$ cat src/rtl/if_id_queue_pkg.sv
// if_id_queue_pkg: shared defaults and helpers for the fetch-to-decode queue
`ifndef INSTR_NOP
`define INSTR_NOP 32'd0
`endif
`ifndef IF_ID_DEPTH
`define IF_ID_DEPTH 2
`endif
package if_id_queue_pkg;
  localparam int unsigned IF_ID_WIDTH = 32;
  function automatic logic [31:0] sat_add(input logic [31:0] a, input logic [31:0] b);
    logic [32:0] s;
    s = {1'b0, a} + {1'b0, b};
    return s[32] ? '1 : s[31:0];
  endfunction
endpackage

$ cat src/rtl/if_id_queue_mem.sv
// if_id_queue_mem: register array with synchronous write and asynchronous read
module if_id_queue_mem #(
  parameter int DEPTH = 2,
  parameter int W = 64
) (
  input  logic                     clock,
  input  logic                     we,
  input  logic [$clog2(DEPTH)-1:0] waddr,
  input  logic [W-1:0]             wdata,
  input  logic [$clog2(DEPTH)-1:0] raddr,
  output logic [W-1:0]             rdata
);
  logic [W-1:0] mem_q [DEPTH];
  logic [W-1:0] mem_d [DEPTH];
  always_comb begin
    mem_d = mem_q;
    if (we) mem_d[waddr] = wdata;
  end
  always_ff @(posedge clock) mem_q <= mem_d;
  assign rdata = mem_q[raddr];
endmodule

$ cat src/rtl/if_id_queue.sv
// if_id_queue: fetch-to-decode FIFO with freeze and flush; IF_ID_PERF_CNT_EN adds stall/flush counters
module if_id_queue
  import if_id_queue_pkg::*;
#(
  parameter int DEPTH = `IF_ID_DEPTH,
  parameter int WIDTH = IF_ID_WIDTH
) (
  input  logic             clock,
  input  logic             reset,
  input  logic [WIDTH-1:0] if_pc,
  input  logic [WIDTH-1:0] if_instruction,
  input  logic             branch_taken,
  output logic             freeze,
  output logic             id_valid,
  input  logic             id_ready,
  output logic [WIDTH-1:0] id_pc,
  output logic [WIDTH-1:0] id_instruction
`ifdef IF_ID_PERF_CNT_EN
  ,
  output logic [31:0]      stall_cycles,
  output logic [31:0]      flush_drops
`endif
);
  localparam int AW = $clog2(DEPTH);
  logic [AW-1:0] wr_ptr_q, wr_ptr_d, rd_ptr_q, rd_ptr_d;
  logic [AW:0] count_q, count_d;
  logic full, push, pop;
  logic [2*WIDTH-1:0] head;
  always_comb begin
    full = count_q == (AW+1)'(DEPTH);
    freeze = full & !branch_taken;
    id_valid = count_q != '0;
    push = !reset & !branch_taken & !full;
    pop = id_valid & id_ready & !branch_taken;
    wr_ptr_d = branch_taken ? '0 : wr_ptr_q + AW'(push);
    rd_ptr_d = branch_taken ? '0 : rd_ptr_q + AW'(pop);
    count_d = branch_taken ? '0 : count_q + (AW+1)'(push) - (AW+1)'(pop);
    id_pc = id_valid ? head[2*WIDTH-1:WIDTH] : '0;
    id_instruction = id_valid ? head[WIDTH-1:0] : WIDTH'(`INSTR_NOP);
  end
  always_ff @(posedge clock) begin
    if (reset) begin
      wr_ptr_q <= '0;
      rd_ptr_q <= '0;
      count_q <= '0;
    end else begin
      wr_ptr_q <= wr_ptr_d;
      rd_ptr_q <= rd_ptr_d;
      count_q <= count_d;
    end
  end
  if_id_queue_mem #(.DEPTH(DEPTH), .W(2*WIDTH)) u_mem (
    .clock(clock),
    .we(push),
    .waddr(wr_ptr_q),
    .wdata({if_pc, if_instruction}),
    .raddr(rd_ptr_q),
    .rdata(head)
  );
`ifdef IF_ID_PERF_CNT_EN
  logic [31:0] stall_cycles_q, stall_cycles_d, flush_drops_q, flush_drops_d;
  always_comb begin
    stall_cycles_d = freeze ? sat_add(stall_cycles_q, 32'd1) : stall_cycles_q;
    flush_drops_d = branch_taken ? sat_add(flush_drops_q, 32'(count_q)) : flush_drops_q;
  end
  always_ff @(posedge clock) begin
    if (reset) begin
      stall_cycles_q <= '0;
      flush_drops_q <= '0;
    end else begin
      stall_cycles_q <= stall_cycles_d;
      flush_drops_q <= flush_drops_d;
    end
  end
  assign stall_cycles = stall_cycles_q;
  assign flush_drops = flush_drops_q;
`endif
endmodule
$ cat config.mk
export PLATFORM = asap7
export DESIGN_NAME = if_id_queue
export DESIGN_NICKNAME = d
export VERILOG_FILES = /design/src/rtl/if_id_queue_pkg.sv /design/src/rtl/if_id_queue_mem.sv /design/src/rtl/if_id_queue.sv
export SDC_FILE = /design/constraint.sdc
export NUM_CORES = 1
export LEC_CHECK = 0
export ABC_AREA = 1
export ABC_CLOCK_PERIOD_IN_PS = 260
export BUFFER_PORTS_ARGS = -buffer_cell BUFx2_ASAP7_75t_R
export CAP_MARGIN = 20
export CORE_ASPECT_RATIO = 0.7
export CORE_UTILIZATION = 55
export CORNER = TC
export CTS_CLUSTER_DIAMETER = 50
export DETAILED_ROUTE_END_ITERATION = 12
export GPL_ROUTABILITY_DRIVEN = 0
export PLACE_DENSITY_LB_ADDON = 0.15
export SKIP_CTS_REPAIR_TIMING = 1
export SYNTH_ARGS = -nofsm -noshare
export SYNTH_HDL_FRONTEND = slang
export SYNTH_SLANG_ARGS = --single-unit
$ cat constraint.sdc
# times in ps, capacitances in fF
create_clock -name clock -period 260 [get_ports clock]
set_clock_uncertainty 5 [all_clocks]
set_input_delay 39 -clock clock [delete_from_list [all_inputs] [get_ports clock]]
set_output_delay 39 -clock clock [all_outputs]
set_load 2 [all_outputs]
After elaboration in Yosys (flattened, before gate mapping)
Index checks and enable logic that the tools add are counted.
{ "op_classes": {"n_shift": 0, "div": 0, "bitwise_logic": 7, "n_addsub": 4, "n_eq_ne": 1, "n_reduce_logical": 6, "n_mux": 8, "n_lt_le_gt_ge": 3, "n_mul": 0} }
{ "ops": {"columns": ["op", "n"], "rows": [
  ["two-way mux 64 bit", 4],
  ["bitwise mux 128 bit", 1],
  ["demux 64 bit (select 1 bit)", 1],
  ["two-way mux 32 bit", 2],
  ["bitwise AND 1 bit", 5],
  ["greater-or-equal comparator 2 bit (second input constant)", 2],
  ["NOT 1 -> 2 bit", 2],
  ["logical NOT 1 bit", 3],
  ["adder 1 bit", 2],
  ["adder 2 x 1 -> 2 bit", 1],
  ["equality test 2 bit (second input constant)", 1],
  ["less-than comparator 2 x 1 -> 1 bit (second input constant)", 1],
  ["nonzero test 2 bit", 1],
  ["OR reduction 2 bit", 1],
  ["subtractor 2 x 1 -> 2 bit", 1],
  ["logical AND 1 bit", 1]
]} }
{ "word_totals": {"n_memories": 0, "in_bits": 68, "latchBits": 0, "romBits": 0, "elab_cells": 34, "out_inout_bits": 66, "register_bits": 132, "ramBits": 0} }

Longest topological paths before layout
Gate-level depths: netlist of the first run.
{ "logic_depth": {"depth_word": 6, "mapped_depth": 7, "depth_no_buf": 5} }

Hierarchy
A second synthesis of the first run with hierarchy kept.
{ "hier_totals": {"cells_unflattened": 939, "area_unflattened_um2": 129.339} }
{ "by_module_without_submodules": {"columns": ["mod", "area_each_um2", "n_inst", "cells_each", "seq_area_each_um2"], "rows": [
  ["if_id_queue_mem", 117.296, 1, 840, 37.325],
  ["if_id_queue", 12.043, 1, 99, 1.166]
]} }

Worst setup path after synthesis of the first run
OpenSTA, ideal clock, no wires.
{ "synth_path": {"kind": "reg-to-output", "start": "reg count_q[0]", "end": "out id_instruction[23]", "setup_slack_ps": 23.3, "arrival_time_ps": 192.7, "n_path_buf": 2, "stages_incl_launch_ff": 5, "required_time_ps": 216.0, "path_cell_list": "DFFHQNx1 -> NAND2x1 -> BUFx2 -> BUFx3 -> OA211x2"} }
{ "synth_between": {"elab_chain_cells": 2} }
{ "synth_rtl": {"columns": ["item", "line", "source"], "rows": [
  ["start, declared", "if_id_queue.sv:26", "logic [AW:0] count_q, count_d;"],
  ["start signal, assigned", "if_id_queue.sv:49", "count_q <= count_d;"],
  ["nonzero test 2 bit", "if_id_queue.sv:32", "id_valid = count_q != '0;"],
  ["net id_valid", "if_id_queue.sv:14", "output logic id_valid,"],
  ["two-way mux 32 bit", "if_id_queue.sv:39", "id_instruction = id_valid ? head[WIDTH-1:0] : WIDTH'(`INSTR_NOP);"],
  ["end, declared", "if_id_queue.sv:17", "output logic [WIDTH-1:0] id_instruction"]
]} }
The timed path passes the listed nets, and every way through them passes these cells.

Worst setup path after layout of the first run
{ "layout_path": {"start": "reg rd_ptr_q", "end": "out id_instruction[24]"} }
{ "layout_between": {"elab_chain_cells": 5} }
{ "layout_rtl": {"columns": ["item", "line", "source"], "rows": [
  ["start, declared", "if_id_queue.sv:25", "logic [AW-1:0] wr_ptr_q, wr_ptr_d, rd_ptr_q, rd_ptr_d;"],
  ["start signal, assigned", "if_id_queue.sv:48", "rd_ptr_q <= rd_ptr_d;"],
  ["NOT 1 -> 2 bit (not written as such)", "if_id_queue_mem.sv:20", "assign rdata = mem_q[raddr];"],
  ["two-way mux 64 bit (not written as such) (3 in series)", "if_id_queue_mem.sv:20", null],
  ["two-way mux 32 bit", "if_id_queue.sv:39", null]
]} }
No other way between the ends. The select of a mux whose other input is x is not followed.

==> impl_summary.md, run 1 <==
Final layout
The finished layout cell area is 134 µm². The number of cells in the finished layout apart from fillers is between 1,000 and 1,500. The library cell used most frequently in the layout, excluding fill and tap cells, is BUFx2_ASAP7_75t_R.

Relative to the synthesized area, the layout overhead comes to 26.4%. In the layout the commonest cells are BUFx2_ASAP7_75t_R (248), NOR2x1_ASAP7_75t_R (242), INVx1_ASAP7_75t_R (131). The total inserted antenna cells is 0.

After the last flow step, the layout net total stands at between 1,000 and 1,500. In the final layout, the share of cells above drive strength 1 is about two fifths.

Setup path
The maximum fanout encountered on the critical timing path is 12. STA puts the critical path data arrival time at a little under 300 ps. The endpoint type of the worst setup path is a primary output. The slowest stage of the critical path belongs to the cell DFFHQNx3_ASAP7_75t_R. The critical path is of the flop to primary output type. The critical path goes through BUFx6f, BUFx8, NAND2x1, OA211x2, BUFx2. The worst setup path is launched from a flop.

On the worst path, the slowest cell contributes a delay of 81 ps. The required arrival time at the worst endpoint is 216 ps.

CTS
The library cell used as clock root buffer is BUFx4_ASAP7_75t_R. The CTS clock-pin slew for the worst setup and hold paths is 15 ps. For the worst-skew pair, the clock arrives at the later sink with an insertion delay of 84 ps. The number of clock sinks is approximately 130. The CTS tree is done. The CTS buffer count is 17. The buffer depth of the longest clock path is 2. The H-tree depth is 4.

Timing
The final-report hold violation count is 0. The routed design could run at a clock period as short as 338 ps. The timing-limited maximum frequency is about 3.0 GHz. The tightest hold margin is 5.75 ps.

The number of setup violations in the final report is 100. Setup repair after global routing could not meet its margin everywhere. The final critical path takes up 130% of the cycle. Headroom to the max-slew limit came out at 47.3%. The setup slack of the critical path after layout is -78.3 ps.

The slew of the pin with the lowest slew margin is roughly 170 ps. The number of pins with negative max-slew slack in the final report is 0.

Detailed routing
The post-detailed-route via-to-cell ratio is 6.37. The post-detailed-route DRC marker count is 0. The count of TritonRoute iterations in the first routing pass is 4. The wire length per cell after detailed routing is ~1.8 µm.

The violation count after the first detailed-routing iteration is 129. For this block, the via count after detailed routing is 7,762. The sum of M4 wire segment lengths after detailed routing is approximately 250 µm.

The sum of M3 wire segment lengths after detailed routing is 944 µm. Once detail routing completed, the nets flagged for antenna violations numbered 0. The wire length after detailed routing is between 2000 and 2500 µm. The length of routed wiring on M2 is 887 µm.

Logic synthesis
After synthesis, the netlist uses 24 different library cells. The register area share after synthesis is 36.2%. The fraction of the mapped netlist area in compound gates is 21.4%.

A synthesized cell averages 0.124 µm². The adder and majority gate portion of the synthesized area is 0%. The dominant combinational cell family by area after synthesis is simple AND/OR/NAND/NOR gates.

For this run, the number of Yosys warnings is 1. The xor and xnor area share after synthesis is less than 1%. Counting flops and latches in the post-synthesis netlist gives 132. Counting every instance in the synthesized netlist gives 859. The simple-gate share of the synthesized area is 28.9%. For this run, asynchronously set or reset flops after synthesis account for 0%.

The total nets after synthesis is 927. The top flip-flop cell by instance count after synthesis is DFFHQNx1_ASAP7_75t_R. The summed instance area of the synthesized netlist is 106 µm².

Die
The core region is 188 µm². From bottom edge to top edge, the die measures about 14 µm. The standard-cell row count is 42. The full die area is 254 µm².

For this configuration, the core starts out at a cell density of between 50% and 60%. During I/O placement, the number of pins put on the boundary was 134. The die is approximately 19 µm wide.

Power
Dividing total power by cell area gives a power density of 15,700 nW/µm². VDD sags by at most 10.5 mV. The static leakage power is 118 nW.

GRT
Entering global routing, the biggest net connects 66 pins. The number of global-route vias before repair was 6,297. The leftover overflow at the end of global routing is 0. The first global-routing pass estimated 3040 µm of wire.

The global-route usage over all layers is under 10%.

Placement
In this run the tool buffered the top-level ports with 133 buffer cells. The estimated wirelength of the detail-placed design is 1270 µm. The post-placement cell count is just over 1,000.

The placed instances occupy a cell area of 113 µm².

Status
The final reports fail on setup timing. The run finished, with violations left.

Job
The number of maximum-capacitance constraint violations is 0.

Min path
The tightest min-delay check is of the primary input to flop type.
-- logic make-up (layout without fill, tap and decap cells) --
family                 after synthesis  count (layout)
AND/OR/NAND/NOR                    333             333
buffers and inverters              197             473
AO/OA/AOI/OAI                      196             196
flip-flops                         132             132
XOR/XNOR                             1               1
-- synth_stat cells (2+ instances only) --
cell type | number | area (µm²)
NOR2x2_ASAP7_75t_R | 20 | 2.92
BUFx3_ASAP7_75t_R | 13 | 1.14
OA211x2_ASAP7_75t_R | 64 | 7.46
OA21x2_ASAP7_75t_R | 2 | 0.204
NAND3x1_ASAP7_75t_R | 2 | 0.321
BUFx6f_ASAP7_75t_R | 9 | 1.31
NOR2x1_ASAP7_75t_R | 242 | 21.2
NAND2x1_ASAP7_75t_R | 65 | 5.69
INVx2_ASAP7_75t_R | 2 | 0.117
BUFx2_ASAP7_75t_R | 21 | 1.53
DFFHQNx1_ASAP7_75t_R | 132 | 38.5
AOI21x1_ASAP7_75t_R | 129 | 15.0
INVx1_ASAP7_75t_R | 131 | 5.73
BUFx4f_ASAP7_75t_R | 5 | 0.583
BUFx12f_ASAP7_75t_R | 13 | 3.41
-- metal layers --
layer  vias up  track usage, %  share of wire, %
M1        3180               -                 -
M2        4061            23.2                41
M3         433            16.1                44
M4          86            4.33                12
M5           2            2.84               3.1
M6           0               0                 0
M7           -               0                 0
-- worst paths after layout --
check                                 from                   endpoint  slack, ps  cells after the start
hold / removal          if_instruction[25]  u_mem.mem_q[25]$_DFFE_PP_          6                      5
hold reg to reg   u_mem.mem_q[9]$_DFFE_PP_   u_mem.mem_q[9]$_DFFE_PP_         60                      3
setup / recovery       rd_ptr_q$_SDFF_PP0_         id_instruction[24]        -78                      5
setup reg to reg     count_q[0]$_SDFF_PP0_  u_mem.mem_q[57]$_DFFE_PP_         -8                      8
-- worst max-delay path: cells and delay by family, from the launching register on --
family,cells,cell delay (ps)
flip-flops,1,81
buffers and inverters,3,81
AO/OA/AOI/OAI,1,27
AND/OR/NAND/NOR,1,15
-- power by group --
group	switching [mW]	internal [mW]
registers	0.0605	0.804
logic	0.311	0.259
clock network	0.241	0.438
-- layout make-up --
cell class              instances  area (µm²)
well taps                      84        2.45
flip-flops and latches        132        38.5
multi-input cells             530        54.3
clock buffers                  28        5.50
repair buffers                308        27.4
inverters                     134        5.93
clock inverters                 3       0.248
fillers                       974        53.6
-- metrics by stage --
stage	util (%)	setup WS, ps	power (mW)	setup TNS (ps)
after floorplan	-	23.3	1.31	0
after global placement	60.2	10.7	1.39	0
after detailed placement	60.2	9.66	1.39	0
after CTS	63.3	-81.0	2.06	-4878
after global routing	71.5	-87.9	2.18	-5959
final	71.5	-78.3	2.11	-4729
-- registers in the layout (all words and copies together), names as in the netlist --
register,cells
wr_ptr_q,1
rd_ptr_q,1
count_q,2
u_mem.mem_q,128
No activity file was read; power rests on OpenSTA's default activity.
==> inputs of run 2 (changes only) <==
- ABC_AREA: 1 -> unset
- ABC_CLOCK_PERIOD_IN_PS: 260 -> 270
- BUFFER_PORTS_ARGS: -buffer_cell BUFx2_ASAP7_75t_R -> unset
- DONT_BUFFER_PORTS: unset -> 1
- clock period: 260 -> 270 ps (I/O delays scaled with it)
==> run 2 against run 1 <==
  * Final cell count down 28%
  * The flow finishes with violations (hold timing, setup timing)
  * Design area is 23% lower
  * Via count down 23%
  * Register-to-register slack better by 5 ps
  * Sequential power hardly changed
  * Critical path type unchanged
  * Clock-buffer cell count is 6 lower
  * Worst setup slack gained 30 ps
  * Critical endpoint is now id_instruction[25]
  * Largest cell class unchanged
  * Synthesized area is 19% lower
  * Die area down 17%
==> impl_summary.md, run 2 <==
Logic synthesis
The count of warnings emitted by yosys is 1 (unchanged). Of all cell types, the one taking the most synthesized area is DFFHQNx1_ASAP7_75t_R. The top flip-flop cell by instance count after synthesis is DFFHQNx1_ASAP7_75t_R.

The number of instances in the synthesized netlist was 649 (-24%). The summed instance area of the synthesized netlist was 86.4 µm² (-19%). The fraction of registers with async set or reset after synthesis was 0% (unchanged). The total nets after synthesis is 717 (-23%). The flip-flop and latch count after synthesis is 132 (unchanged).

In the synthesized netlist, the cells that appear most often are DFFHQNx1_ASAP7_75t_R (132), NAND2x1_ASAP7_75t_R (130), INVx1_ASAP7_75t_R (67). By area the synthesized netlist is led by DFFHQNx1_ASAP7_75t_R (45%), NAND2x1_ASAP7_75t_R (13%), OA211x2_ASAP7_75t_R (8.9%). The count of different cell masters after synthesis is 21 (-13%). The register area share after synthesis is 44.6% (+8.4 points). The share of Yosys cell area claimed by the top area cell type is 44.6% (+8.4 points).

The most common cell in the synthesized netlist is DFFHQNx1_ASAP7_75t_R. The post-synthesis average cell area came to 0.133 µm² (+7.5%).

Timing
The setup slack of the critical path after layout is -47.9 ps (+30.3 ps). The tightest hold margin was -41.7 ps (-47.5 ps). The number of pins with negative max-slew slack in the final report is 0 (unchanged). The post-route minimum period is around 320 ps. Setup repair after global routing could not meet its margin everywhere. The timing-limited maximum frequency is 3.15 GHz. The worst-case headroom to the max-slew limit is 61.2% (+14 points). The final clock period utilization by the worst path is 118%. The slew of the pin with the lowest slew margin came to 124 ps (-44.6 ps).

The final-report hold violation count is 52 (+52). The number of setup violations in the final report is 70 (-30%).

CTS
The number of clock sinks is 132 (unchanged). The H-tree depth is 4 (unchanged). The CTS buffer count was 17 (unchanged).

The CTS clock-pin slew for the worst setup and hold paths is 15 ps (about the same). The cell sitting at the root of the clock tree is a BUFx4_ASAP7_75t_R. The CTS tree is done. The insertion delay to the later sink of the worst-skew pair is 83 ps (about the same). The buffer depth of the longest clock path is 2 (unchanged).

Detailed routing
The wire length per cell after detailed routing is 1.88 µm (+6.5%). The violation count after the first detailed-routing iteration was 123 (-4.7%). The count of TritonRoute iterations in the first routing pass is 4 (unchanged). The vias after detailed routing is 5,950 (-23%). The number of antenna-violating nets in the routed design is 0 (unchanged). The post-detailed-route DRC marker count is 0 (unchanged). The wire length after detailed routing came to 1650 µm (-23%). The post-detailed-route via-to-cell ratio is 6.78 (+6.4%).

Die
The chip height came to 12.5 µm (-8.4%). The standard-cell row count is 38 (-9.5%). The width of the die was 17.0 µm (-8.8%). The standard cell core area came to 153 µm² (-19%). The effective utilization at floorplan is 56.5% (-0.085 points). The top-level port count is 134 (unchanged). The full die area is 212 µm² (-17%).

Job
The number of maximum-capacitance constraint violations is 0 (unchanged).

GRT
The leftover overflow at the end of global routing was 0 (unchanged). The global-route usage over all layers was 8.57% (-0.84 points). The first-pass GRT wire length came to 2300 µm (-24%). The number of global-route vias before repair is 4,692 (-25%). The largest net degree at the start of global routing is 65 (-1.5%).

Final layout
The largest registers in the layout are u_mem.mem_q: 128 flops, count_q: 2 flops. The finished layout cell area is 104 µm² (-23%). The total inserted antenna cells came to 0 (unchanged). Leaving out fill and tap cells, the most frequent cell in the layout is BUFx2_ASAP7_75t_R. The share of cells above drive strength 1 is 52.4% (+13 points). u_mem.mem_q holds more flip-flops than any other register. The number of nets at the end of the flow was 857 (-28%). The library cells used most frequently in the layout, excluding fill and tap cells, are BUFx2_ASAP7_75t_R (150), DFFHQNx1_ASAP7_75t_R (130), NAND2x1_ASAP7_75t_R (110). The area growth from synthesis to layout is 20.1%. The flip-flop count of the largest register, all copies and words added is 128 (unchanged).

Power
The static leakage power is 93.0 nW (-21%). The power per cell area is 17,800 nW/µm² (+13%). The maximum vdd drop is 6.60 mV (-37%).

Setup path
Walking the worst path, the cells encountered are NAND2x2, BUFx12f, OA211x2. The critical path is of the flop to primary output type. On the critical path, the stage with the largest delay is an instance of DFFHQNx1_ASAP7_75t_R.

The endpoint type of the worst setup path is a primary output. The maximum fanout encountered on the critical timing path is 39 (+27). The required arrival time at the worst endpoint is 225 ps (+9 ps). The arrival time of the worst setup path is 272 ps (-22 ps). The delay of the slowest cell on the worst path came to 68 ps (-14 ps). The kind of launch point of the worst setup path is a flop.

Placement
The estimated wirelength of the detail-placed design is 962 µm (-24%). The number of I/O port buffers came to 0 (-100%). The standard cell area after detailed placement is 84.2 µm² (-26%).

Status
The run finished, with violations left. The final reports fail on hold timing, setup timing.

Min path
The path category of the worst min-delay check is primary input to flop.
==> run 2: changes by cell type after synthesis, sizes merged, moves of 63 or more <==
cell   previous run  this run
AO21              1        64
NOR2            262        66
NAND2            66       130
OA21              2        66
AOI21           129         1
INV             134        67
==> run 2: final timing paths <==
kind	start	to	slack [ps]	cells after the start
worst min-delay path	if_pc[29]	u_mem.mem_q[61]$_DFFE_PP_	-42	1
worst max-delay path	count_q[1]$_SDFF_PP0_	id_instruction[25]	-48	3
worst max register to register	count_q[0]$_SDFF_PP0_	u_mem.mem_q[72]$_DFFE_PP_	-3	6
worst min register to register	u_mem.mem_q[62]$_DFFE_PP_	u_mem.mem_q[62]$_DFFE_PP_	61	2
==> run 2: routing by layer <==
metal / part of all wire (%) / vias to the layer above / routed length, µm / GRT usage (%)
M4: 12 / 91 / 201 / 6.54
M7: 0 / - / 0 / 0
M3: 45 / 339 / 734 / 14.6
M1: - / 2388 / - / -
M2: 38 / 3132 / 633 / 18.2
M5: 4.8 / 0 / 79 / 3.35
M6: 0 / 0 / 0 / 0
==> run 2: final cells by class <==
| cell class | count | area, µm² |
|---|---|---|
| well taps | 76 | 2.22 |
| inverters | 67 | 2.95 |
| multi-input cells | 400 | 40.3 |
| fillers | 751 | 49.2 |
| repair buffers | 171 | 14.7 |
| clock buffers | 22 | 4.18 |
| flip-flops and latches | 132 | 38.5 |
| clock inverters | 10 | 0.860 |
==> run 2: logic make-up after synthesis <==
| family | share of synthesized area, % |
|---|---|
| compound gates | 24.7 |
| simple gates | 20.2 |
| flops | 44.6 |
| buf+inv | 10.2 |
| xor+xnor | 0.371 |
==> run 2: critical path, delay by kind of cell, from the launching register on <==
family          cells  cell delay, ps
compound gates      1              57
buf+inv             1              24
flops               1              68
simple gates        1              21
==> run 2: stage by stage <==
| stage | utilization [%] | power, mW | std cells | TNS [ps] | worst slack, ps |
|---|---|---|---|---|---|
| final | 67.8 | 1.84 | 878 | -2636 | -47.9 |
| after global routing | 67.8 | 1.90 | 878 | -3405 | -58.2 |
| after CTS | 58.4 | 1.78 | 718 | -3584 | -61.8 |
| after detailed placement | 55.1 | 1.21 | 686 | 0 | 24.9 |
| after global placement | 55.1 | 1.20 | 686 | 0 | 28.4 |
| after floorplan | - | 1.20 | 649 | 0 | 35.0 |
==> run 2: report_power, final <==
part	switching [mW]	total, mW	internal (mW)
sequential	0.0965	0.864	0.768
clock	0.244	0.577	0.334
combinational	0.156	0.402	0.246
total	0.496	1.84	1.35
